**config.mk**
```make
export PLATFORM = asap7
export DESIGN_NAME = dct_blk_sched
export DESIGN_NICKNAME = d
export VERILOG_FILES = /design/src/rtl/dct_blk_sched.sv
export SDC_FILE = /design/constraint.sdc
export NUM_CORES = 1
export LEC_CHECK = 0
export ABC_AREA = 1
export BUFFER_PORTS_ARGS = -buffer_cell BUFx4_ASAP7_75t_R
export CORE_AREA = 1 1 16.4 20.4
export CORNER = TC
export DETAILED_ROUTE_END_ITERATION = 6
export DIE_AREA = 0 0 17.4 21.4
export HOLD_SLACK_MARGIN = 12.0
export PLACE_DENSITY = 0.95
export SYNTH_ARGS = -nofsm -noshare
export SYNTH_HDL_FRONTEND = slang
export SYNTH_SLANG_ARGS = --single-unit
```
**constraint.sdc**
```tcl
# times in ps, capacitances in fF
create_clock -name clk -period 449 [get_ports clk]
set_input_delay 44.9 -clock clk [delete_from_list [all_inputs] [get_ports clk]]
set_output_delay 44.9 -clock clk [all_outputs]
set_load 3 [all_outputs]
```
**src/rtl/dct_blk_sched.sv**
```systemverilog
// dct_blk_sched: gathers an 8-sample frame for the shared DCT coefficient
// bank, runs the bank for a fixed enable window, captures Z0..Z7 and
// serialises them to the RLE encoder over valid/ready.
module dct_blk_sched #(
    parameter int DATA_W  = 8,
    parameter int COEF_W  = 19,
    parameter int DCT_LAT = 8
) (
    input  logic                  clk,
    input  logic                  rst,
    input  logic                  in_valid,
    output logic                  in_ready,
    input  logic [DATA_W-1:0]     in_sample,
    input  logic                  flush,
    output logic [8*DATA_W-1:0]   dct_smp,
    output logic                  dct_en,
    output logic                  dct_cs,
    input  logic [8*COEF_W-1:0]   dct_coef,
    output logic                  out_valid,
    input  logic                  out_ready,
    output logic [COEF_W-1:0]     out_coef,
    output logic [2:0]            out_idx,
    output logic                  out_last,
    output logic                  busy,
    output logic [15:0]           frame_cnt
);

    typedef enum logic [1:0] {
        ST_FILL    = 2'b00,
        ST_COMPUTE = 2'b01,
        ST_DRAIN   = 2'b10
    } state_t;

    // Window length loaded into the down-counter when COMPUTE is entered.
    localparam logic [7:0] LAT_INIT = 8'(DCT_LAT);

    state_t                   state_q, state_d;
    logic [2:0]               fill_cnt_q, fill_cnt_d;
    logic [7:0][DATA_W-1:0]   smp_q, smp_d;
    logic [7:0]               lat_cnt_q, lat_cnt_d;
    logic [7:0][COEF_W-1:0]   res_q, res_d;
    logic [2:0]               out_idx_q, out_idx_d;
    logic [15:0]              frame_cnt_q, frame_cnt_d;
    logic                     in_ready_q, in_ready_d;
    logic                     dct_en_q, dct_en_d;
    logic                     dct_cs_q, dct_cs_d;
    logic                     out_valid_q, out_valid_d;
    logic                     out_last_q, out_last_d;
    logic                     busy_q, busy_d;
    logic [COEF_W-1:0]        out_coef_q, out_coef_d;

    logic [7:0][COEF_W-1:0]   coef_in_s;
    logic                     accept_s;
    logic                     flush_go_s;
    logic [3:0]               next_slot_s;

    assign coef_in_s = dct_coef;

    // Next-state, datapath and registered-output computation for all flops.
    always_comb begin
        state_d     = state_q;
        fill_cnt_d  = fill_cnt_q;
        smp_d       = smp_q;
        lat_cnt_d   = lat_cnt_q;
        res_d       = res_q;
        out_idx_d   = out_idx_q;
        frame_cnt_d = frame_cnt_q;
        out_coef_d  = out_coef_q;
        out_last_d  = out_last_q;

        accept_s    = (state_q == ST_FILL) && in_valid && in_ready_q;
        // First slot not holding a real sample once this cycle's sample lands.
        next_slot_s = {1'b0, fill_cnt_q} + {3'b000, accept_s};
        // A flush with nothing gathered (and nothing arriving) is ignored.
        flush_go_s  = (state_q == ST_FILL) && flush && (next_slot_s != 4'd0);

        case (state_q)
            ST_FILL: begin
                for (int k = 0; k < 8; k++) begin
                    if (accept_s && (fill_cnt_q == 3'(k))) begin
                        smp_d[k] = in_sample;
                    end else if (flush_go_s && (4'(k) >= next_slot_s)) begin
                        smp_d[k] = '0;
                    end else begin
                        smp_d[k] = smp_q[k];
                    end
                end
                if ((accept_s && (fill_cnt_q == 3'd7)) || flush_go_s) begin
                    state_d    = ST_COMPUTE;
                    fill_cnt_d = 3'd0;
                    lat_cnt_d  = LAT_INIT;
                end else if (accept_s) begin
                    fill_cnt_d = fill_cnt_q + 3'd1;
                end else begin
                    fill_cnt_d = fill_cnt_q;
                end
            end
            ST_COMPUTE: begin
                if (lat_cnt_q <= 8'd1) begin
                    // Bank output is valid at the end of the last window cycle.
                    res_d      = coef_in_s;
                    state_d    = ST_DRAIN;
                    out_idx_d  = 3'd0;
                    out_coef_d = coef_in_s[0];
                    out_last_d = 1'b0;
                end else begin
                    lat_cnt_d  = lat_cnt_q - 8'd1;
                end
            end
            ST_DRAIN: begin
                if (out_ready) begin
                    if (out_idx_q == 3'd7) begin
                        state_d     = ST_FILL;
                        out_idx_d   = 3'd0;
                        out_coef_d  = '0;
                        out_last_d  = 1'b0;
                        frame_cnt_d = frame_cnt_q + 16'd1;
                    end else begin
                        out_idx_d  = out_idx_q + 3'd1;
                        out_coef_d = res_q[out_idx_q + 3'd1];
                        out_last_d = (out_idx_q == 3'd6);
                    end
                end else begin
                    out_idx_d = out_idx_q;
                end
            end
            default: begin
                state_d    = ST_FILL;
                fill_cnt_d = 3'd0;
            end
        endcase

        in_ready_d  = (state_d == ST_FILL);
        dct_en_d    = (state_d == ST_COMPUTE);
        dct_cs_d    = (state_d == ST_COMPUTE);
        out_valid_d = (state_d == ST_DRAIN);
        busy_d      = (state_d == ST_COMPUTE) || (state_d == ST_DRAIN);
    end

    // State register and registered outputs with synchronous reset.
    always_ff @(posedge clk) begin
        if (rst) begin
            state_q     <= ST_FILL;
            fill_cnt_q  <= 3'd0;
            smp_q       <= '0;
            lat_cnt_q   <= 8'd0;
            res_q       <= '0;
            out_idx_q   <= 3'd0;
            frame_cnt_q <= 16'd0;
            in_ready_q  <= 1'b1;
            dct_en_q    <= 1'b0;
            dct_cs_q    <= 1'b0;
            out_valid_q <= 1'b0;
            out_last_q  <= 1'b0;
            busy_q      <= 1'b0;
            out_coef_q  <= '0;
        end else begin
            state_q     <= state_d;
            fill_cnt_q  <= fill_cnt_d;
            smp_q       <= smp_d;
            lat_cnt_q   <= lat_cnt_d;
            res_q       <= res_d;
            out_idx_q   <= out_idx_d;
            frame_cnt_q <= frame_cnt_d;
            in_ready_q  <= in_ready_d;
            dct_en_q    <= dct_en_d;
            dct_cs_q    <= dct_cs_d;
            out_valid_q <= out_valid_d;
            out_last_q  <= out_last_d;
            busy_q      <= busy_d;
            out_coef_q  <= out_coef_d;
        end
    end

    assign in_ready  = in_ready_q;
    assign dct_smp   = smp_q;
    assign dct_en    = dct_en_q;
    assign dct_cs    = dct_cs_q;
    assign out_valid = out_valid_q;
    assign out_coef  = out_coef_q;
    assign out_idx   = out_idx_q;
    assign out_last  = out_last_q;
    assign busy      = busy_q;
    assign frame_cnt = frame_cnt_q;

endmodule

```
**asap7_excerpts/config.mk**
```make
# Excerpt of asap7/config.mk
# A value set with ?= is a default, which the design's own settings replace.
export DONT_USE_CELLS          = *x1p*_ASAP7* *xp*_ASAP7*
export DONT_USE_CELLS          += SDF* ICG*
export MIN_ROUTING_LAYER       ?= M2
export MIN_CLK_ROUTING_LAYER   ?= M4
export MAX_ROUTING_LAYER       ?= M7
```
**asap7_excerpts/tech.lef**
```lef
# Excerpt of asap7/lef/asap7_tech_1x_201209.lef
LAYER M1
  TYPE ROUTING ;
  DIRECTION VERTICAL ;
  PITCH 0.036 ;
  WIDTH 0.018 ;
END M1
LAYER M2
  TYPE ROUTING ;
  DIRECTION HORIZONTAL ;
  WIDTH 0.018 ;
  PITCH 0.045 0.036 ;
END M2
LAYER M3
  TYPE ROUTING ;
  DIRECTION VERTICAL ;
  PITCH 0.036 ;
  WIDTH 0.018 ;
END M3
LAYER M4
  TYPE ROUTING ;
  DIRECTION HORIZONTAL ;
  PITCH 0.048 ;
  WIDTH 0.024 ;
END M4
LAYER M5
  TYPE ROUTING ;
  DIRECTION VERTICAL ;
  PITCH 0.048 ;
  WIDTH 0.024 ;
END M5
LAYER M6
  TYPE ROUTING ;
  DIRECTION HORIZONTAL ;
  PITCH 0.064 ;
  WIDTH 0.032 ;
END M6
LAYER M7
  TYPE ROUTING ;
  DIRECTION VERTICAL ;
  PITCH 0.064 ;
  WIDTH 0.032 ;
  TYPE ROUTING ;
  DIRECTION VERTICAL ;
END M7
# Excerpt of asap7/lef/asap7sc7p5t_28_R_1x_220121a.lef
SITE asap7sc7p5t
  CLASS CORE ;
  SIZE 0.054 BY 0.270 ;
END asap7sc7p5t
```
**asap7_excerpts/setRC.tcl**
```tcl
# Excerpt of asap7/setRC.tcl
# Resistance in kohm and capacitance in fF, per um of wire. Final timing uses extracted values instead.
set_layer_rc -layer M2 -resistance 4.62311E-02 -capacitance 1.84542E-01
set_layer_rc -layer M3 -resistance 3.63251E-02 -capacitance 1.53955E-01
set_layer_rc -layer M4 -resistance 2.03083E-02 -capacitance 1.89434E-01
set_layer_rc -layer M5 -resistance 1.93005E-02 -capacitance 1.71593E-01
set_layer_rc -layer M6 -resistance 1.18619E-02 -capacitance 1.76146E-01
set_layer_rc -layer M7 -resistance 1.25311E-02 -capacitance 1.47030E-01
set_wire_rc -signal -resistance 3.23151E-02 -capacitance 1.73323E-01
set_wire_rc -clock -resistance 5.13971E-02 -capacitance 1.44549E-01
```
**asap7_excerpts/cells.lib**
```liberty
/* Parts of the Liberty data used for synthesis and timing (excerpt, values as in the source).
   Cells: for some kinds of gate, the type with the most total area after synthesis of the first
   run. It also covers part of the worst setup path after layout of the first run. Some of that
   path's arcs have their delay table, with only the index points near the path's slews and loads.
   Of an arc's conditions, only those that set its delay on the path are kept. Further tables are
   examples, with their first few index points only. All files have the units and conditions of the
   first. Other cells, attributes and tables are omitted. */
/* asap7/lib/NLDM/asap7sc7p5t_INVBUF_RVT_TT_nldm_220122.lib.gz */
library (asap7sc7p5t_INVBUF_RVT_TT_nldm_211120) {
  delay_model : table_lookup;
  capacitive_load_unit (1,ff);
  leakage_power_unit : "1pW";
  time_unit : "1ps";
  voltage_unit : "1V";
  input_threshold_pct_fall : 50;
  input_threshold_pct_rise : 50;
  nom_temperature : 25;
  nom_voltage : 0.7;
  output_threshold_pct_fall : 50;
  output_threshold_pct_rise : 50;
  slew_lower_threshold_pct_fall : 10;
  slew_lower_threshold_pct_rise : 10;
  slew_upper_threshold_pct_fall : 90;
  slew_upper_threshold_pct_rise : 90;
  operating_conditions (PVT_0P7V_25C) {
    process : 1;
    temperature : 25;
    voltage : 0.7;
  }
  lu_table_template (delay_template_7x7_x1) {
    variable_1 : input_net_transition;
    variable_2 : total_output_net_capacitance;
  }
  cell (BUFx24_ASAP7_75t_R) {
    area : 0.4374;
    pin (Y) {
      direction : output;
      function : "A";
      timing () {
        related_pin : "A";
        timing_sense : positive_unate;
        timing_type : combinational;
        cell_fall (delay_template_7x7_x1) {
          index_1 ("40, 80");
          index_2 ("92.16, 184.32");
          values ( \
            "54.557, 71.0501", \
            "66.4244, 83.1014" \
          );
        }
      }
    }
    pin (A) {
      direction : input;
      capacitance : 2.35026;
    }
  }
  cell (INVx2_ASAP7_75t_R) {
    area : 0.05832;
    pin (Y) {
      direction : output;
      function : "!A";
      timing () {
        related_pin : "A";
        timing_sense : negative_unate;
        timing_type : combinational;
        cell_fall (delay_template_7x7_x1) {
          index_1 ("20, 40, 80, 160");
          index_2 ("1.44, 2.88, 5.76, 11.52");
          values ( \
            "9.59509, 12.9774, 18.1067, 27.4291", \
            "12.5998, 17.2747, 24.2315, 34.7631", \
            "16.4394, 22.9061, 32.6405, 46.77", \
            "21.1929, 30.1373, 43.4081, 62.7872" \
          );
        }
      }
    }
    pin (A) {
      direction : input;
      capacitance : 1.19281;
    }
  }
}
/* asap7/lib/NLDM/asap7sc7p5t_OA_RVT_TT_nldm_211120.lib.gz */
library (asap7sc7p5t_OA_RVT_TT_nldm_211120) {
  lu_table_template (delay_template_7x7_x1) {
    variable_1 : input_net_transition;
    variable_2 : total_output_net_capacitance;
  }
  cell (OA211x2_ASAP7_75t_R) {
    area : 0.11664;
    leakage_power () {
      value : 158.446;
    }
    pin (Y) {
      direction : output;
      function : "(A1 * B * C) + (A2 * B * C)";
      timing () {
        related_pin : "B";
        timing_sense : positive_unate;
        timing_type : combinational;
        when : "(A1 * !A2 * C)";
        cell_rise (delay_template_7x7_x1) {
          index_1 ("20, 40, 80, 160");
          index_2 ("1.44, 2.88");
          values ( \
            "30.5514, 34.6914", \
            "35.2752, 39.3389", \
            "41.9264, 46.1961", \
            "51.2386, 55.7007" \
          );
        }
      }
    }
    pin (A1) {
      direction : input;
      capacitance : 0.488092;
    }
    pin (A2) {
      direction : input;
      capacitance : 0.516908;
    }
    pin (B) {
      direction : input;
      capacitance : 0.393812;
    }
    pin (C) {
      direction : input;
      capacitance : 0.404454;
    }
  }
}
/* asap7/lib/NLDM/asap7sc7p5t_SEQ_RVT_TT_nldm_220123.lib */
library (asap7sc7p5t_SEQ_RVT_TT_nldm_220123) {
  power_lut_template (passive_power_template_7x1) {
    variable_1 : input_transition_time;
  }
  cell (DFFHQNx1_ASAP7_75t_R) {
    area : 0.2916;
    leakage_power () {
      value : 229.737;
    }
    pin (QN) {
      direction : output;
      function : "IQN";
    }
    pin (CLK) {
      direction : input;
      capacitance : 0.474736;
      internal_power () {
        when : "(!D * !QN)";
        fall_power (passive_power_template_7x1) {
          index_1 ("5, 10, 20");
          values ( \
            "0.573837, 0.570405, 0.564506" \
          );
        }
      }
    }
    pin (D) {
      direction : input;
      capacitance : 0.558822;
    }
    ff (IQN,IQNN) {
      clocked_on : "CLK";
      next_state : "!D";
    }
  }
}
/* asap7/lib/NLDM/asap7sc7p5t_SIMPLE_RVT_TT_nldm_211120.lib.gz */
library (asap7sc7p5t_SIMPLE_RVT_TT_nldm_211120) {
  lu_table_template (delay_template_7x7_x1) {
    variable_1 : input_net_transition;
    variable_2 : total_output_net_capacitance;
  }
  cell (NAND2x1_ASAP7_75t_R) {
    area : 0.08748;
    leakage_power () {
      value : 91.2355;
    }
    pin (Y) {
      direction : output;
      function : "(!A) + (!B)";
      timing () {
        related_pin : "B";
        timing_sense : negative_unate;
        timing_type : combinational;
        cell_rise (delay_template_7x7_x1) {
          index_1 ("160, 320");
          index_2 ("0.72, 1.44");
          values ( \
            "33.4962, 42.2914", \
            "47.5216, 58.9688" \
          );
        }
      }
    }
    pin (A) {
      direction : input;
      capacitance : 0.990183;
    }
    pin (B) {
      direction : input;
      capacitance : 0.990331;
    }
  }
  cell (NOR2x2_ASAP7_75t_R) {
    area : 0.1458;
    pin (Y) {
      direction : output;
      function : "(!A * !B)";
      timing () {
        related_pin : "B";
        timing_sense : negative_unate;
        timing_type : combinational;
        cell_rise (delay_template_7x7_x1) {
          index_1 ("10, 20, 40, 80");
          index_2 ("1.44, 2.88, 5.76");
          values ( \
            "9.89096, 12.8734, 18.6496", \
            "12.4282, 16.01, 21.7877", \
            "15.8227, 20.4957, 27.949", \
            "20.1114, 26.5314, 36.6688" \
          );
        }
      }
    }
    pin (A) {
      direction : input;
      capacitance : 1.93079;
    }
    pin (B) {
      direction : input;
      capacitance : 2.05083;
    }
  }
  cell (OR3x1_ASAP7_75t_R) {
    area : 0.08748;
    pin (Y) {
      direction : output;
      function : "(A) + (B) + (C)";
      timing () {
        related_pin : "B";
        timing_sense : positive_unate;
        timing_type : combinational;
        cell_fall (delay_template_7x7_x1) {
          index_1 ("20, 40, 80");
          index_2 ("5.76, 11.52");
          values ( \
            "50.7821, 69.9154", \
            "55.3883, 74.5117", \
            "62.8343, 82.1971" \
          );
        }
      }
    }
    pin (A) {
      direction : input;
      capacitance : 0.591509;
    }
    pin (B) {
      direction : input;
      capacitance : 0.553062;
    }
    pin (C) {
      direction : input;
      capacitance : 0.553348;
    }
  }
}
```
* Word level (Yosys, flattened, before mapping)
Index checks and enable logic that the tools add are counted.
Word-level totals: register bits after elaboration 272, output and inout port bits 108, input bits 165
Cells by class: eq/ne operators 18, reduce and logical (&&, ||, !) cells 50, magnitude comparators 10, $add $sub $neg 5, bitwise gates (word level) 1, multiplexer cells 41
Operators by type and width (number):
- $mux W8 | 18
- $mux W19 | 4
- $bmux W19 S3 | 1
- $pmux W19 S2 | 1
- $logic_and A1 B1 Y1 | 20
- $reduce_and A2 Y1 | 10
- $reduce_bool A2 Y1 | 10
- $eq A3 B3 Y1 const B | 6
- $add A16 B1 Y16 const B | 1
- $ge A3 B4 Y1 const A | 4
- $pmux W8 S2 | 1
- $mux W3 | 5
- $pmux W3 S2 | 2
- $reduce_and A3 Y1 | 3
- $ge A1 B4 Y1 const A | 2
- $ge A2 B4 Y1 const A | 2
- $le A8 B1 Y1 const B | 1
- $mux W2 | 4
- $sub A8 B1 Y8 const B | 1
- $add A3 B1 Y3 const B | 2
- $eq A3 B2 Y1 const B | 2
- $ne A2 B2 Y1 const B | 3
- $pmux W2 S3 | 1
- $add A3 B1 Y4 | 1
- other kinds (14) | 20

* Logic depth before layout (Yosys ltp)
Gate-level depths: netlist of the first run.
depth in word-level cells 11, depth in mapped cells 11, mapped depth without buffers 11

* Worst setup path after synthesis of the first run
No wires, ideal clock.
path kind reg-to-reg, start reg state_q[0], end reg frame_cnt_q[7] (netlist: frame_cnt[7]), slack 139.3 ps, stages on the path, launching flop included 10, setup time 19.5 ps, arrival 290.2 ps, data required time 429.5 ps, path buffers 0, cell sequence DFFHQNx1 INVx3 NOR2x1 NAND2x2 NOR2x2 AND3x1 INVx1 NOR2x1 AOI21x1 OA21x2
On the way: cells in the longest elaborated chain, start to end 2
Ends and longest elaborated chain:
- from (decl) | line 37 | state_t state_q, state_d;
- from (signal assigned) | line 158 | state_q <= state_d;
- $eq A2 B2 Y1 | line 77 | case (state_q)
- $reduce_and A3 Y1 (no line)
- to (signal assigned) | line 164 | frame_cnt_q <= frame_cnt_d;
- to (decl) | line 43 | logic [15:0] frame_cnt_q, frame_cnt_d;
No other way between the ends. A chain may end at the register's enable or synchronous reset.

* Final worst setup path of the first run
start reg state_q[1], end reg res_q[66] (netlist bit)
On the way: cells in the longest elaborated chain, start to end 2
Ends and longest elaborated chain:
- $eq A2 B1 Y1 | line 77
- $reduce_and A2 Y1 (no line)
- to (signal assigned) | line 162 | res_q <= res_d;
- to (decl) | line 41 | logic [7:0][COEF_W-1:0] res_q, res_d;
No other way between the ends.

* Cells and area after synthesis of the first run, for the excerpt's cell types
Cells by type:
- DFFHQNx1 | number 251, total area 73.192 µm²
- NAND2x1 | number 245, total area 21.433 µm²
- OA211x2 | number 148, total area 17.263 µm²
- OR3x1 | number 11, total area 0.962 µm²
- NOR2x2 | number 3, total area 0.437 µm²
- INVx2 | number 6, total area 0.350 µm²
- other types (27) | number 684, total area 61.469 µm²
- all cells | number 1348, total area 175.106 µm²

* Cell delays on the worst setup path of the routed design of the first run
Loads are pin plus wire capacitance. Wire resistance can move a delay away from a plain table lookup.
Start of the path: path kind reg-to-reg, launch clock arrival 99.2 ps
Arcs:
- DFFHQNx1 | timing arc CLK -> QN, edges rise -> rise, input wire delay 0.0 ps, input transition 16.1 ps, fanout 4, load 4.17 fF, arc delay 69.3 ps
- INVx2 | timing arc A -> Y, edges rise -> fall, input wire delay 0.2 ps, input transition 49.3 ps, fanout 3, load 3.56 fF, arc delay 20.3 ps
- NOR2x2 | timing arc B -> Y, edges fall -> rise, input wire delay 0.2 ps, input transition 23.7 ps, fanout 4, load 3.46 fF, arc delay 17.9 ps
- INVx2 | timing arc A -> Y, edges rise -> fall, input wire delay 0.5 ps, input transition 27.3 ps, fanout 7, load 7.22 fF, arc delay 22.5 ps
- OR3x1 | timing arc B -> Y, edges fall -> fall, input wire delay 0.7 ps, input transition 30.6 ps, fanout 3, load 6.27 fF, arc delay 54.4 ps
- BUFx24 | timing arc A -> Y, edges fall -> fall, input wire delay 0.9 ps, input transition 50.8 ps, fanout 191, load 166.81 fF, arc delay 43.8 ps
- NAND2x1 | timing arc B -> Y, edges fall -> rise, input wire delay 145.6 ps, input transition 460.1 ps, fanout 1, load 1.17 fF, arc delay 68.3 ps
- OA211x2 | timing arc B -> Y, edges rise -> rise, input wire delay 0.2 ps, input transition 75.9 ps, fanout 1, load 1.03 fF, arc delay 40.0 ps
End of the path: arrival 584.0 ps, data required time 530.1 ps, slack -53.9 ps

==> impl_metrics.xml, run 1 <==
<?xml version="1.0" encoding="UTF-8"?>
<metrics>
  <group name="detailed_routing">
    <metric name="firstDrtPassIters" unit="">4</metric>
    <metric name="routed_via_density" unit="">7.34</metric>
    <metric name="routed-via-count" unit="">15200</metric>
    <metric name="first_iter_violations" unit="">395</metric>
    <metric name="ant_nets" unit="">0</metric>
    <metric name="drc" unit="">0</metric>
    <metric name="wirelength" unit="um">5100</metric>
    <metric name="post_drt_wl_per_cell" unit="um">2.46</metric>
  </group>
  <group name="status">
    <metric name="status" unit="">finished with violations</metric>
    <metric name="failing_checks" unit="">slew limit, setup timing</metric>
  </group>
  <group name="sta">
    <metric name="tightestPinTransition" unit="ps">469</metric>
    <metric name="final_critical_delay_including_setup_and_external_delays" unit="ps">503</metric>
    <metric name="timing.slew.headroom" unit="%">-46.6</metric>
    <metric name="clock_skew_after_layout" unit="ps">9.26</metric>
    <metric name="fin_crit_share" unit="%">112</metric>
    <metric name="finalWorstSetupSlack" unit="ps">-53.9</metric>
    <metric name="max_freq" unit="MHz">1990</metric>
    <metric name="hold_violations_final" unit="">0</metric>
    <metric name="worst_hold_check_slack" unit="ps">15.9</metric>
    <metric name="setup_viol_count_final" unit="">67</metric>
    <metric name="timing_max_transition_violations_final" unit="">141</metric>
    <metric name="unrepaired_setup_endpoints_after_global_routing" unit="">no</metric>
  </group>
  <group name="critical_path">
    <metric name="r2r-end" unit="">res_q[66]$_SDFFE_PP0P_</metric>
    <metric name="reg2reg_from" unit="">state_q[1]$_SDFF_PP0_</metric>
    <metric name="worstSetupEndpointType" unit="">flop</metric>
    <metric name="required" unit="ps">530</metric>
    <metric name="critical_path_class" unit="">reg2reg</metric>
    <metric name="start_kind" unit="">flop</metric>
    <metric name="r2r.worst_path.cells" unit="">7</metric>
    <metric name="critical_path_arrival" unit="ps">584</metric>
    <metric name="worstPathMaxFanout" unit="">191</metric>
    <metric name="timing.reg2reg.setup_slack" unit="ps">-54</metric>
  </group>
  <group name="cells_and_area">
    <metric name="sequential_cell_area" unit="um2">73.2</metric>
    <metric name="area_growth" unit="%">33.3</metric>
    <metric name="fill_cells" unit="">1117</metric>
    <metric name="fin_util" unit="%">79.4</metric>
    <metric name="final_antenna_diode_count" unit="">0</metric>
    <metric name="nets" unit="">2076</metric>
    <metric name="multi_input_comb_area" unit="um2">87.1</metric>
    <metric name="layout-drive-gt1-share" unit="%">49.2</metric>
  </group>
  <group name="die">
    <metric name="rows" unit="">71</metric>
    <metric name="core_area" unit="um2">294</metric>
    <metric name="design.die.area" unit="um2">372</metric>
    <metric name="floorplan.die.width" unit="um">17.4</metric>
    <metric name="effective_utilization_at_floorplan" unit="%">59.6</metric>
    <metric name="ios" unit="">273</metric>
    <metric name="die_height" unit="um">21.4</metric>
  </group>
  <group name="grt">
    <metric name="total_routing_resource_utilization_after_global_routing" unit="%">16.1</metric>
    <metric name="grt_pass1_wl" unit="um">7670</metric>
    <metric name="grt_max_degree" unit="">192</metric>
    <metric name="grt_overflow_total" unit="">0</metric>
    <metric name="first_global_vias" unit="">14400</metric>
  </group>
  <group name="yosys">
    <metric name="post_synth_cell_types" unit="">33</metric>
    <metric name="synth_top_area_share" unit="%">41.8</metric>
    <metric name="syn-num-nets" unit="">1513</metric>
    <metric name="yosysSeqAreaShare" unit="%">41.8</metric>
    <metric name="synthTopCellsByArea" unit="">DFFHQNx1, NAND2x1, OA211x2, AOI21x1, INVx1</metric>
    <metric name="leading_area_contributor_after_synthesis" unit="">DFFHQNx1</metric>
    <metric name="synthesis.area_per_instance" unit="um2">0.130</metric>
    <metric name="syn-instance-count" unit="">1348</metric>
    <metric name="yosys_register_bits" unit="">251</metric>
    <metric name="yosys_warnings" unit="">1</metric>
    <metric name="syn-cell-area" unit="um2">175</metric>
  </group>
  <group name="clocking">
    <metric name="ctsLongestPathBuffers" unit="">3</metric>
    <metric name="clk_pin_slew" unit="ps">16</metric>
    <metric name="numClockSinks" unit="">251</metric>
    <metric name="cts_tree" unit="">done</metric>
    <metric name="cts.repair_timing.setup_buffer_count" unit="">0</metric>
    <metric name="library_cell_used_as_clock_root_buffer" unit="">BUFx4</metric>
    <metric name="worstSkewPairLatency" unit="ps">101</metric>
    <metric name="htreeDepth" unit="">1</metric>
    <metric name="cts-buffers-inserted" unit="">28</metric>
    <metric name="cts.hold.buffers_added" unit="">345</metric>
    <metric name="cts_resized" unit="">0</metric>
  </group>
  <group name="power">
    <metric name="irDropWorstVdd" unit="V">0.0105</metric>
    <metric name="total_leakage_power" unit="uW">0.228</metric>
    <metric name="powerDensity" unit="nW/um2">12500</metric>
  </group>
  <group name="min_path">
    <metric name="holdPathEnd" unit="">dct_smp[61]$_SDFFE_PP0P_</metric>
    <metric name="worstHoldPathCells" unit="">4</metric>
    <metric name="worstHoldStart" unit="">in_sample[5]</metric>
    <metric name="hold_path_class" unit="">in2reg</metric>
  </group>
  <group name="placed_design">
    <metric name="dp.final_hpwl" unit="um">3080</metric>
    <metric name="globalplace.congestion" unit="">0.584</metric>
    <metric name="port_buffers" unit="">272</metric>
  </group>
  <group name="flow_run">
    <metric name="maxCapViolCount" unit="">0</metric>
  </group>
</metrics>
==> kinds of logic after synthesis <==
logic type	after synthesis	share of synthesized area (%)
compound gates	436	28.8
simple gates	398	20.4
buf+inv	257	8.46
flops	251	41.8
xor+xnor	6	0.550
==> power breakdown <==
| group | switching, uW | leakage, uW | internal (uW) |
|---|---|---|---|
| registers | 136 | 0.0556 | 1000 |
| clock network | 236 | 0.00913 | 283 |
| logic | 662 | 0.163 | 603 |
==> layout make-up <==
class,instances,share of cell area [%]
clock buffer,47,2.96
clock inverter,1,0.0312
inverter,155,3.00
multi-input combinational,840,37.3
sequential,251,31.3
tap,142,1.77
timing repair buffer,635,23.6
==> stage by stage <==
stage	setup WS [ps]	instances	TNS (ps)	total power, uW	cell area (um2)
after CTS	45.2	2067	0	2840	233
after floorplan	139	1348	0	2070	175
after global placement	61.5	1674	0	2270	201
final	-53.9	2071	-2542	2920	233
after global routing	17.6	2071	0	2960	233
after detailed placement	48.3	1674	0	2290	201
==> cell usage after synthesis <==
| master | instances |
|---|---|
| AOI211x1 | 10 |
| OAI21x1 | 41 |
| AND2x2 | 35 |
| BUFx3 | 19 |
| OAI22x1 | 1 |
| AO221x1 | 22 |
| INVx1 | 146 |
| INVx3 | 3 |
| NAND2x2 | 5 |
| XOR2x2 | 6 |
| OA211x2 | 148 |
| AO21x1 | 54 |
| BUFx6f | 2 |
| NOR2x1 | 53 |
| AO21x2 | 1 |
| INVx2 | 6 |
| NOR3x1 | 3 |
| AO22x1 | 12 |
| NOR2x2 | 3 |
| AOI22x1 | 8 |
| OA21x2 | 42 |
| OR3x1 | 11 |
| NAND3x1 | 2 |
| NAND2x1 | 245 |
| DFFHQNx1 | 251 |
| BUFx2 | 81 |
| AND3x1 | 22 |
| AOI21x1 | 92 |
| AND2x4 | 1 |
| AOI221x1 | 1 |
| AND4x1 | 2 |
| OR2x2 | 16 |
| AO32x1 | 4 |
==> worst max-delay path, stage by stage, from the launching register on <==
cell,delay [ps]
DFFHQNx1,69
INVx2,20
NOR2x2,18
INVx2,22
OR3x1,54
BUFx24,44
NAND2x1,68
OA211x2,40
==> placed cells by master (no fill, tap or decap), types with 2 or more instances in the layout <==
| cell | instances |
|---|---|
| NAND2x1 | 245 |
| BUFx8 | 26 |
| BUFx6f | 3 |
| AO22x1 | 12 |
| OA21x2 | 42 |
| BUFx10 | 4 |
| INVx1 | 145 |
| DFFHQNx1 | 251 |
| AOI22x1 | 8 |
| OAI21x1 | 41 |
| BUFx2 | 356 |
| AO221x1 | 22 |
| NOR3x1 | 3 |
| INVx3 | 4 |
| NOR2x1 | 53 |
| OR3x1 | 11 |
| AO32x1 | 4 |
| NAND2x2 | 5 |
| XOR2x2 | 6 |
| OA211x2 | 148 |
| AOI21x1 | 92 |
| BUFx3 | 9 |
| AND3x1 | 22 |
| BUFx4 | 275 |
| OR2x2 | 16 |
| INVx2 | 6 |
| NOR2x2 | 3 |
| NAND3x1 | 2 |
| BUFx4f | 8 |
| AND4x1 | 2 |
| AO21x1 | 54 |
| AOI211x1 | 10 |
| AND2x2 | 35 |
==> flip-flops by register name, indices dropped and copies added, names as in the netlist, 2 cells and up <==
name        flops
dct_smp        64
res_q         133
out_idx         3
lat_cnt_q       8
frame_cnt      16
fill_cnt_q      3
out_coef       19
state_q         2
==> routing by layer <==
| metal | vias to the layer above | GRT usage (%) | routed length, um | share of wire [%] |
|---|---|---|---|---|
| M7 | - | 0 | 0 | 0 |
| M6 | 0 | 0 | 0 | 0 |
| M5 | 0 | 6.01 | 319 | 6.3 |
| M4 | 275 | 3.98 | 657 | 13 |
| M3 | 1431 | 36.4 | 2690 | 53 |
| M2 | 7864 | 31.1 | 1430 | 28 |
| M1 | 5640 | - | - | - |
==> how the worst max path moves through the flow <==
stage | start | end | slack (ps) | cells after the start
4_1_cts | out_idx[1]$_SDFFE_PP0P_ | frame_cnt[8]$_SDFFE_PP0P_ | 45 | 7
5_1_grt | out_idx[1]$_SDFFE_PP0P_ | frame_cnt[8]$_SDFFE_PP0P_ | 18 | 7
2_1_floorplan | state_q[0]$_SDFF_PP0_ | frame_cnt[7]$_SDFFE_PP0P_ | 139 | 9
3_3_place_gp | out_idx[1]$_SDFFE_PP0P_ | frame_cnt[9]$_SDFFE_PP0P_ | 61 | 7
3_5_place_dp | out_idx[1]$_SDFFE_PP0P_ | frame_cnt[8]$_SDFFE_PP0P_ | 48 | 7
6_report | state_q[1]$_SDFF_PP0_ | res_q[66]$_SDFFE_PP0P_ | -54 | 7
Power figures use the tool's default switching activity.
==> run 2, diff against run 1 <==
SKIP_CTS_REPAIR_TIMING = 1   (was default)
==> impl_metrics.xml, run 2 (synthesized netlist as in run 1, its figures left out) <==
<?xml version="1.0" encoding="UTF-8"?>
<metrics>
  <group name="detailed_routing">
    <metric name="drc" unit="">0</metric>
    <metric name="first_iter_violations" unit="">393</metric>
    <metric name="wirelength" unit="um">5100</metric>
    <metric name="post_drt_wl_per_cell" unit="um">2.46</metric>
    <metric name="routed-via-count" unit="">15200</metric>
    <metric name="routed_via_density" unit="">7.35</metric>
    <metric name="ant_nets" unit="">0</metric>
    <metric name="firstDrtPassIters" unit="">4</metric>
  </group>
  <group name="critical_path">
    <metric name="crit_path_top_delay_cell" unit="">DFFHQNx1</metric>
    <metric name="timing.critical_path.mode_cell" unit="">INVx2</metric>
    <metric name="worstSetupStartpoint" unit="">state_q[1]$_SDFF_PP0_</metric>
    <metric name="cp_slowest_stage_delay" unit="ps">69</metric>
    <metric name="start_kind" unit="">flop</metric>
    <metric name="reg2reg_from" unit="">state_q[1]$_SDFF_PP0_</metric>
    <metric name="required" unit="ps">532</metric>
    <metric name="worstSetupEndpointType" unit="">flop</metric>
    <metric name="critical_path_class" unit="">reg2reg</metric>
    <metric name="worstPathMaxFanout" unit="">191</metric>
    <metric name="critical_path_arrival" unit="ps">512</metric>
    <metric name="cp_cell_sequence" unit="">INVx2 -&gt; NOR2x2 -&gt; INVx2 -&gt; OR3x1 -&gt; BUFx24 -&gt; NAND2x1 -&gt; OA211x2</metric>
  </group>
  <group name="cells_and_area">
    <metric name="layout-drive-gt1-share" unit="%">49.2</metric>
    <metric name="multi_input_comb_area" unit="um2">87.1</metric>
    <metric name="largest_register_ffs" unit="">133</metric>
    <metric name="area_growth" unit="%">33.2</metric>
    <metric name="fin_area" unit="um2">233</metric>
    <metric name="final_antenna_diode_count" unit="">0</metric>
    <metric name="sequential_cell_area" unit="um2">73.2</metric>
    <metric name="mostFrequentLayoutCell" unit="">BUFx2</metric>
    <metric name="regMostFlops" unit="">res_q</metric>
    <metric name="fill_cells" unit="">1120</metric>
    <metric name="layout_common_cells" unit="">BUFx2, BUFx4, DFFHQNx1</metric>
    <metric name="nets" unit="">2073</metric>
  </group>
  <group name="placed_design">
    <metric name="port_buffers" unit="">272</metric>
    <metric name="globalplace.congestion" unit="">0.584</metric>
    <metric name="dp.final_hpwl" unit="um">3080</metric>
    <metric name="postPlaceCellArea" unit="um2">201</metric>
  </group>
  <group name="clocking">
    <metric name="clk_pin_slew" unit="ps">17</metric>
    <metric name="cts_tree" unit="">done</metric>
    <metric name="library_cell_used_as_clock_root_buffer" unit="">BUFx4</metric>
    <metric name="numClockSinks" unit="">251</metric>
    <metric name="cts-buffers-inserted" unit="">28</metric>
    <metric name="worstSkewPairLatency" unit="ps">102</metric>
    <metric name="htreeDepth" unit="">1</metric>
    <metric name="ctsLongestPathBuffers" unit="">3</metric>
  </group>
  <group name="status">
    <metric name="failing_checks" unit="">hold timing</metric>
    <metric name="status" unit="">finished with violations</metric>
  </group>
  <group name="min_path">
    <metric name="worstHoldStart" unit="">out_ready</metric>
    <metric name="hold_path_class" unit="">in2reg</metric>
  </group>
  <group name="power">
    <metric name="irDropWorstVdd" unit="V">0.0108</metric>
    <metric name="power.switching" unit="uW">1040</metric>
    <metric name="powerDensity" unit="nW/um2">12500</metric>
    <metric name="share_comb_of_total_power" unit="%">43.0</metric>
    <metric name="total_leakage_power" unit="uW">0.228</metric>
    <metric name="p_seq_share" unit="%">39.1</metric>
    <metric name="power_switching_share" unit="%">35.7</metric>
    <metric name="power.share.clock" unit="%">17.9</metric>
    <metric name="intPower" unit="uW">1870</metric>
  </group>
  <group name="sta">
    <metric name="setup_tns" unit="ps">0</metric>
    <metric name="final_critical_delay_including_setup_and_external_delays" unit="ps">430</metric>
    <metric name="tightestPinTransition" unit="ps">300</metric>
    <metric name="fin_crit_share" unit="%">95.7</metric>
    <metric name="max_freq" unit="MHz">2330</metric>
    <metric name="unrepaired_setup_endpoints_after_global_routing" unit="">no</metric>
    <metric name="hold_violations_final" unit="">1</metric>
    <metric name="clock_skew_after_layout" unit="ps">9.71</metric>
    <metric name="worst_hold_check_slack" unit="ps">-1.43</metric>
    <metric name="timing_max_transition_violations_final" unit="">0</metric>
    <metric name="timing.slew.headroom" unit="%">6.39</metric>
    <metric name="setup_viol_count_final" unit="">0</metric>
  </group>
  <group name="die">
    <metric name="floorplan.die.width" unit="um">17.4</metric>
    <metric name="ios" unit="">273</metric>
    <metric name="core_area" unit="um2">294</metric>
    <metric name="design.die.area" unit="um2">372</metric>
    <metric name="die_height" unit="um">21.4</metric>
    <metric name="rows" unit="">71</metric>
    <metric name="effective_utilization_at_floorplan" unit="%">59.6</metric>
  </group>
  <group name="grt">
    <metric name="total_routing_resource_utilization_after_global_routing" unit="%">12.7</metric>
    <metric name="first_global_vias" unit="">11900</metric>
    <metric name="grt_pass1_wl" unit="um">6170</metric>
    <metric name="grt_max_degree" unit="">192</metric>
    <metric name="grt_overflow_total" unit="">0</metric>
  </group>
  <group name="flow_run">
    <metric name="maxCapViolCount" unit="">0</metric>
  </group>
</metrics>
run 2: cell types whose count changed in the layout (fill, tap and decap cells not counted), sizes merged:
cell | before | now
BUF | 682 | 679
run 2: power groups by stage:
stage / Combinational (uW) / Clock (uW) / Sequential, uW
6_report: 1250 / 522 / 1140
5_1_grt: 1290 / 538 / 1140
2_1_floorplan: 941 / 0 / 1130
3_3_place_gp: 1120 / 0 / 1150
4_1_cts: 1140 / 510 / 1130
3_5_place_dp: 1140 / 0 / 1150
run 2: critical path: cells and delay by family, from the launching register on:
family          cells  cell delay (ps)
flops               1               69
simple gates        3              124
buf+inv             3               88
compound gates      1               36
run 2: layout make-up:
class,count,area share (%)
Timing Repair Buffer,632,23.5
Sequential cell,251,31.4
Clock buffer,47,2.96
Multi-Input combinational cell,840,37.3
Tap cell,142,1.78
Clock inverter,1,0.0313
Inverter,155,3.00
run 2: metal layers:
layer | vias to the layer above | GRT usage [%] | wire length (um)
M7 | - | 0 | 3
M6 | 2 | 0 | 0
M5 | 4 | 3.62 | 310
M4 | 268 | 3.52 | 638
M3 | 1417 | 27.4 | 2740
M2 | 7866 | 27.2 | 1410
M1 | 5634 | - | -
run 2: path summary, 6_finish.rpt:
| check | slack, ps | to | depth (start not counted) |
|---|---|---|---|
| max | 19 | res_q[70]$_SDFFE_PP0P_ | 7 |
| min | -1 | out_idx[0]$_SDFFE_PP0P_ | 3 |
| max reg2reg | 19 | res_q[70]$_SDFFE_PP0P_ | 7 |
| min reg2reg | 58 | lat_cnt_q[5]$_SDFFE_PP0P_ | 1 |
run 2: stage by stage:
step	setup slack, ps	total power (uW)	util, %	instances
floorplan	139	2070	-	1348
global placement	61.5	2270	68.4	1674
detailed placement	48.3	2290	68.4	1674
CTS	45.2	2780	70.8	1722
global route	20.0	2970	79.3	2068
finish	19.2	2910	79.3	2068
==> run 3, diff against run 2 <==
MAX_ROUTING_LAYER = M5   (was default)
==> impl_metrics.xml, run 3 (synthesized netlist as in run 1, its figures left out) <==
<?xml version="1.0" encoding="UTF-8"?>
<metrics>
  <group name="cells_and_area">
    <metric name="largest_register_ffs" unit="">133</metric>
    <metric name="nets" unit="">2074</metric>
    <metric name="fin_area" unit="um2">232</metric>
    <metric name="fill_cells" unit="">1086</metric>
    <metric name="fin_util" unit="%">79.0</metric>
    <metric name="area_growth" unit="%">32.6</metric>
    <metric name="final_antenna_diode_count" unit="">0</metric>
    <metric name="layout_common_cells" unit="">BUFx2, BUFx4, DFFHQNx1</metric>
    <metric name="layout-drive-gt1-share" unit="%">49.1</metric>
    <metric name="multi_input_comb_area" unit="um2">87.1</metric>
    <metric name="finalNonFillerCells" unit="">2064</metric>
    <metric name="mostFrequentLayoutCell" unit="">BUFx2</metric>
    <metric name="sequential_cell_area" unit="um2">73.2</metric>
    <metric name="regMostFlops" unit="">res_q</metric>
  </group>
  <group name="power">
    <metric name="total_leakage_power" unit="uW">0.226</metric>
    <metric name="powerDensity" unit="nW/um2">12300</metric>
    <metric name="irDropWorstVdd" unit="V">0.00590</metric>
  </group>
  <group name="die">
    <metric name="rows" unit="">71</metric>
    <metric name="core_area" unit="um2">294</metric>
    <metric name="floorplan.die.width" unit="um">17.4</metric>
    <metric name="design.die.area" unit="um2">372</metric>
    <metric name="effective_utilization_at_floorplan" unit="%">59.6</metric>
    <metric name="ios" unit="">273</metric>
    <metric name="die_height" unit="um">21.4</metric>
  </group>
  <group name="clocking">
    <metric name="ctsLongestPathBuffers" unit="">3</metric>
    <metric name="cts_tree" unit="">done</metric>
    <metric name="cts-buffers-inserted" unit="">29</metric>
    <metric name="numClockSinks" unit="">251</metric>
    <metric name="clk_pin_slew" unit="ps">17</metric>
    <metric name="htreeDepth" unit="">1</metric>
    <metric name="library_cell_used_as_clock_root_buffer" unit="">BUFx4</metric>
    <metric name="worstSkewPairLatency" unit="ps">102</metric>
  </group>
  <group name="placed_design">
    <metric name="port_buffers" unit="">272</metric>
    <metric name="inst_count_dp" unit="">1675</metric>
    <metric name="dp.final_hpwl" unit="um">3120</metric>
    <metric name="postPlaceCellArea" unit="um2">201</metric>
    <metric name="globalplace.congestion" unit="">0.656</metric>
  </group>
  <group name="critical_path">
    <metric name="worstPathMaxFanout" unit="">13</metric>
    <metric name="required" unit="ps">543</metric>
    <metric name="start_kind" unit="">flop</metric>
    <metric name="worstSetupEndpointType" unit="">flop</metric>
    <metric name="critical_path_class" unit="">reg2reg</metric>
    <metric name="critical_path_arrival" unit="ps">511</metric>
  </group>
  <group name="detailed_routing">
    <metric name="firstDrtPassIters" unit="">5</metric>
    <metric name="m3RoutedLength" unit="um">2790</metric>
    <metric name="detail_route.wirelength.m2" unit="um">1500</metric>
    <metric name="ant_nets" unit="">0</metric>
    <metric name="first_iter_violations" unit="">383</metric>
    <metric name="highest_metal_layer_with_signal_wires" unit="">M5</metric>
    <metric name="routed-via-count" unit="">15200</metric>
    <metric name="post_drt_wl_per_cell" unit="um">2.47</metric>
    <metric name="drc" unit="">0</metric>
    <metric name="m4WireLength" unit="um">560</metric>
    <metric name="wirelength" unit="um">5110</metric>
    <metric name="routed_via_density" unit="">7.35</metric>
  </group>
  <group name="sta">
    <metric name="tightestPinTransition" unit="ps">234</metric>
    <metric name="final_critical_delay_including_setup_and_external_delays" unit="ps">417</metric>
    <metric name="max_freq" unit="MHz">2400</metric>
    <metric name="timing.slew.headroom" unit="%">27.0</metric>
    <metric name="fin_crit_share" unit="%">92.9</metric>
    <metric name="setup_viol_count_final" unit="">0</metric>
    <metric name="worst_hold_check_slack" unit="ps">-10.0</metric>
    <metric name="clock_skew_after_layout" unit="ps">8.74</metric>
    <metric name="unrepaired_setup_endpoints_after_global_routing" unit="">no</metric>
    <metric name="timing_max_transition_violations_final" unit="">0</metric>
    <metric name="setup_tns" unit="ps">0</metric>
    <metric name="hold_violations_final" unit="">4</metric>
  </group>
  <group name="grt">
    <metric name="first_global_vias" unit="">12000</metric>
    <metric name="total_routing_resource_utilization_after_global_routing" unit="%">16.9</metric>
    <metric name="grt_overflow_total" unit="">0</metric>
    <metric name="grt_pass1_wl" unit="um">6270</metric>
    <metric name="grt_max_degree" unit="">135</metric>
  </group>
  <group name="flow_run">
    <metric name="maxCapViolCount" unit="">0</metric>
  </group>
  <group name="status">
    <metric name="status" unit="">finished with violations</metric>
    <metric name="failing_checks" unit="">hold timing</metric>
  </group>
  <group name="min_path">
    <metric name="hold_path_class" unit="">in2reg</metric>
  </group>
</metrics>
run 3: where the power goes:
group / internal [uW] / total (uW) / switching (uW) / leakage [uW]
registers: 1000 / 1140 / 138 / 0.0556
logic: 576 / 1240 / 666 / 0.162
clock network: 252 / 482 / 230 / 0.00807
total: 1830 / 2860 / 1030 / 0.226
run 3: final timing paths:
path | start | slack (ps) | to | cells past startpoint
worst max-delay path | out_idx[1]$_SDFFE_PP0P_ | 32 | frame_cnt[8]$_SDFFE_PP0P_ | 7
worst min-delay path | in_sample[2] | -10 | dct_smp[26]$_SDFFE_PP0P_ | 3
worst max register to register | out_idx[1]$_SDFFE_PP0P_ | 32 | frame_cnt[8]$_SDFFE_PP0P_ | 7
worst min register to register | lat_cnt_q[5]$_SDFFE_PP0P_ | 58 | lat_cnt_q[5]$_SDFFE_PP0P_ | 1
run 3: metrics by stage:
stage / setup WS, ps / total power, uW
2_1_floorplan: 139 / 2070
3_3_place_gp: 61.6 / 2270
3_5_place_dp: 49.3 / 2280
4_1_cts: 45.1 / 2740
5_1_grt: 19.4 / 2920
6_report: 31.9 / 2860
run 3: final cells by class:
cell class / instances / share of cell area [%]
Clock buffer: 44 / 2.69
Tap cell: 142 / 1.78
Inverter: 155 / 3.01
Sequential cell: 251 / 31.5
Timing Repair Buffer: 632 / 23.5
Multi-Input combinational cell: 840 / 37.5
run 3: per-layer routing:
layer | up-vias | track usage [%]
M1 | 5631 | -
M2 | 7958 | 27.8
M3 | 1331 | 27.7
M4 | 254 | 3.30
M5 | 0 | 4.26
M6 | 0 | -
M7 | - | -
run 3: critical path, stage by stage (launching register included):
cell      delay (ps)
DFFHQNx1          99
NOR2x1            69
NAND2x1           48
NOR2x2            43
INVx1             71
NOR2x1            28
AO21x1            26
AND2x2            20
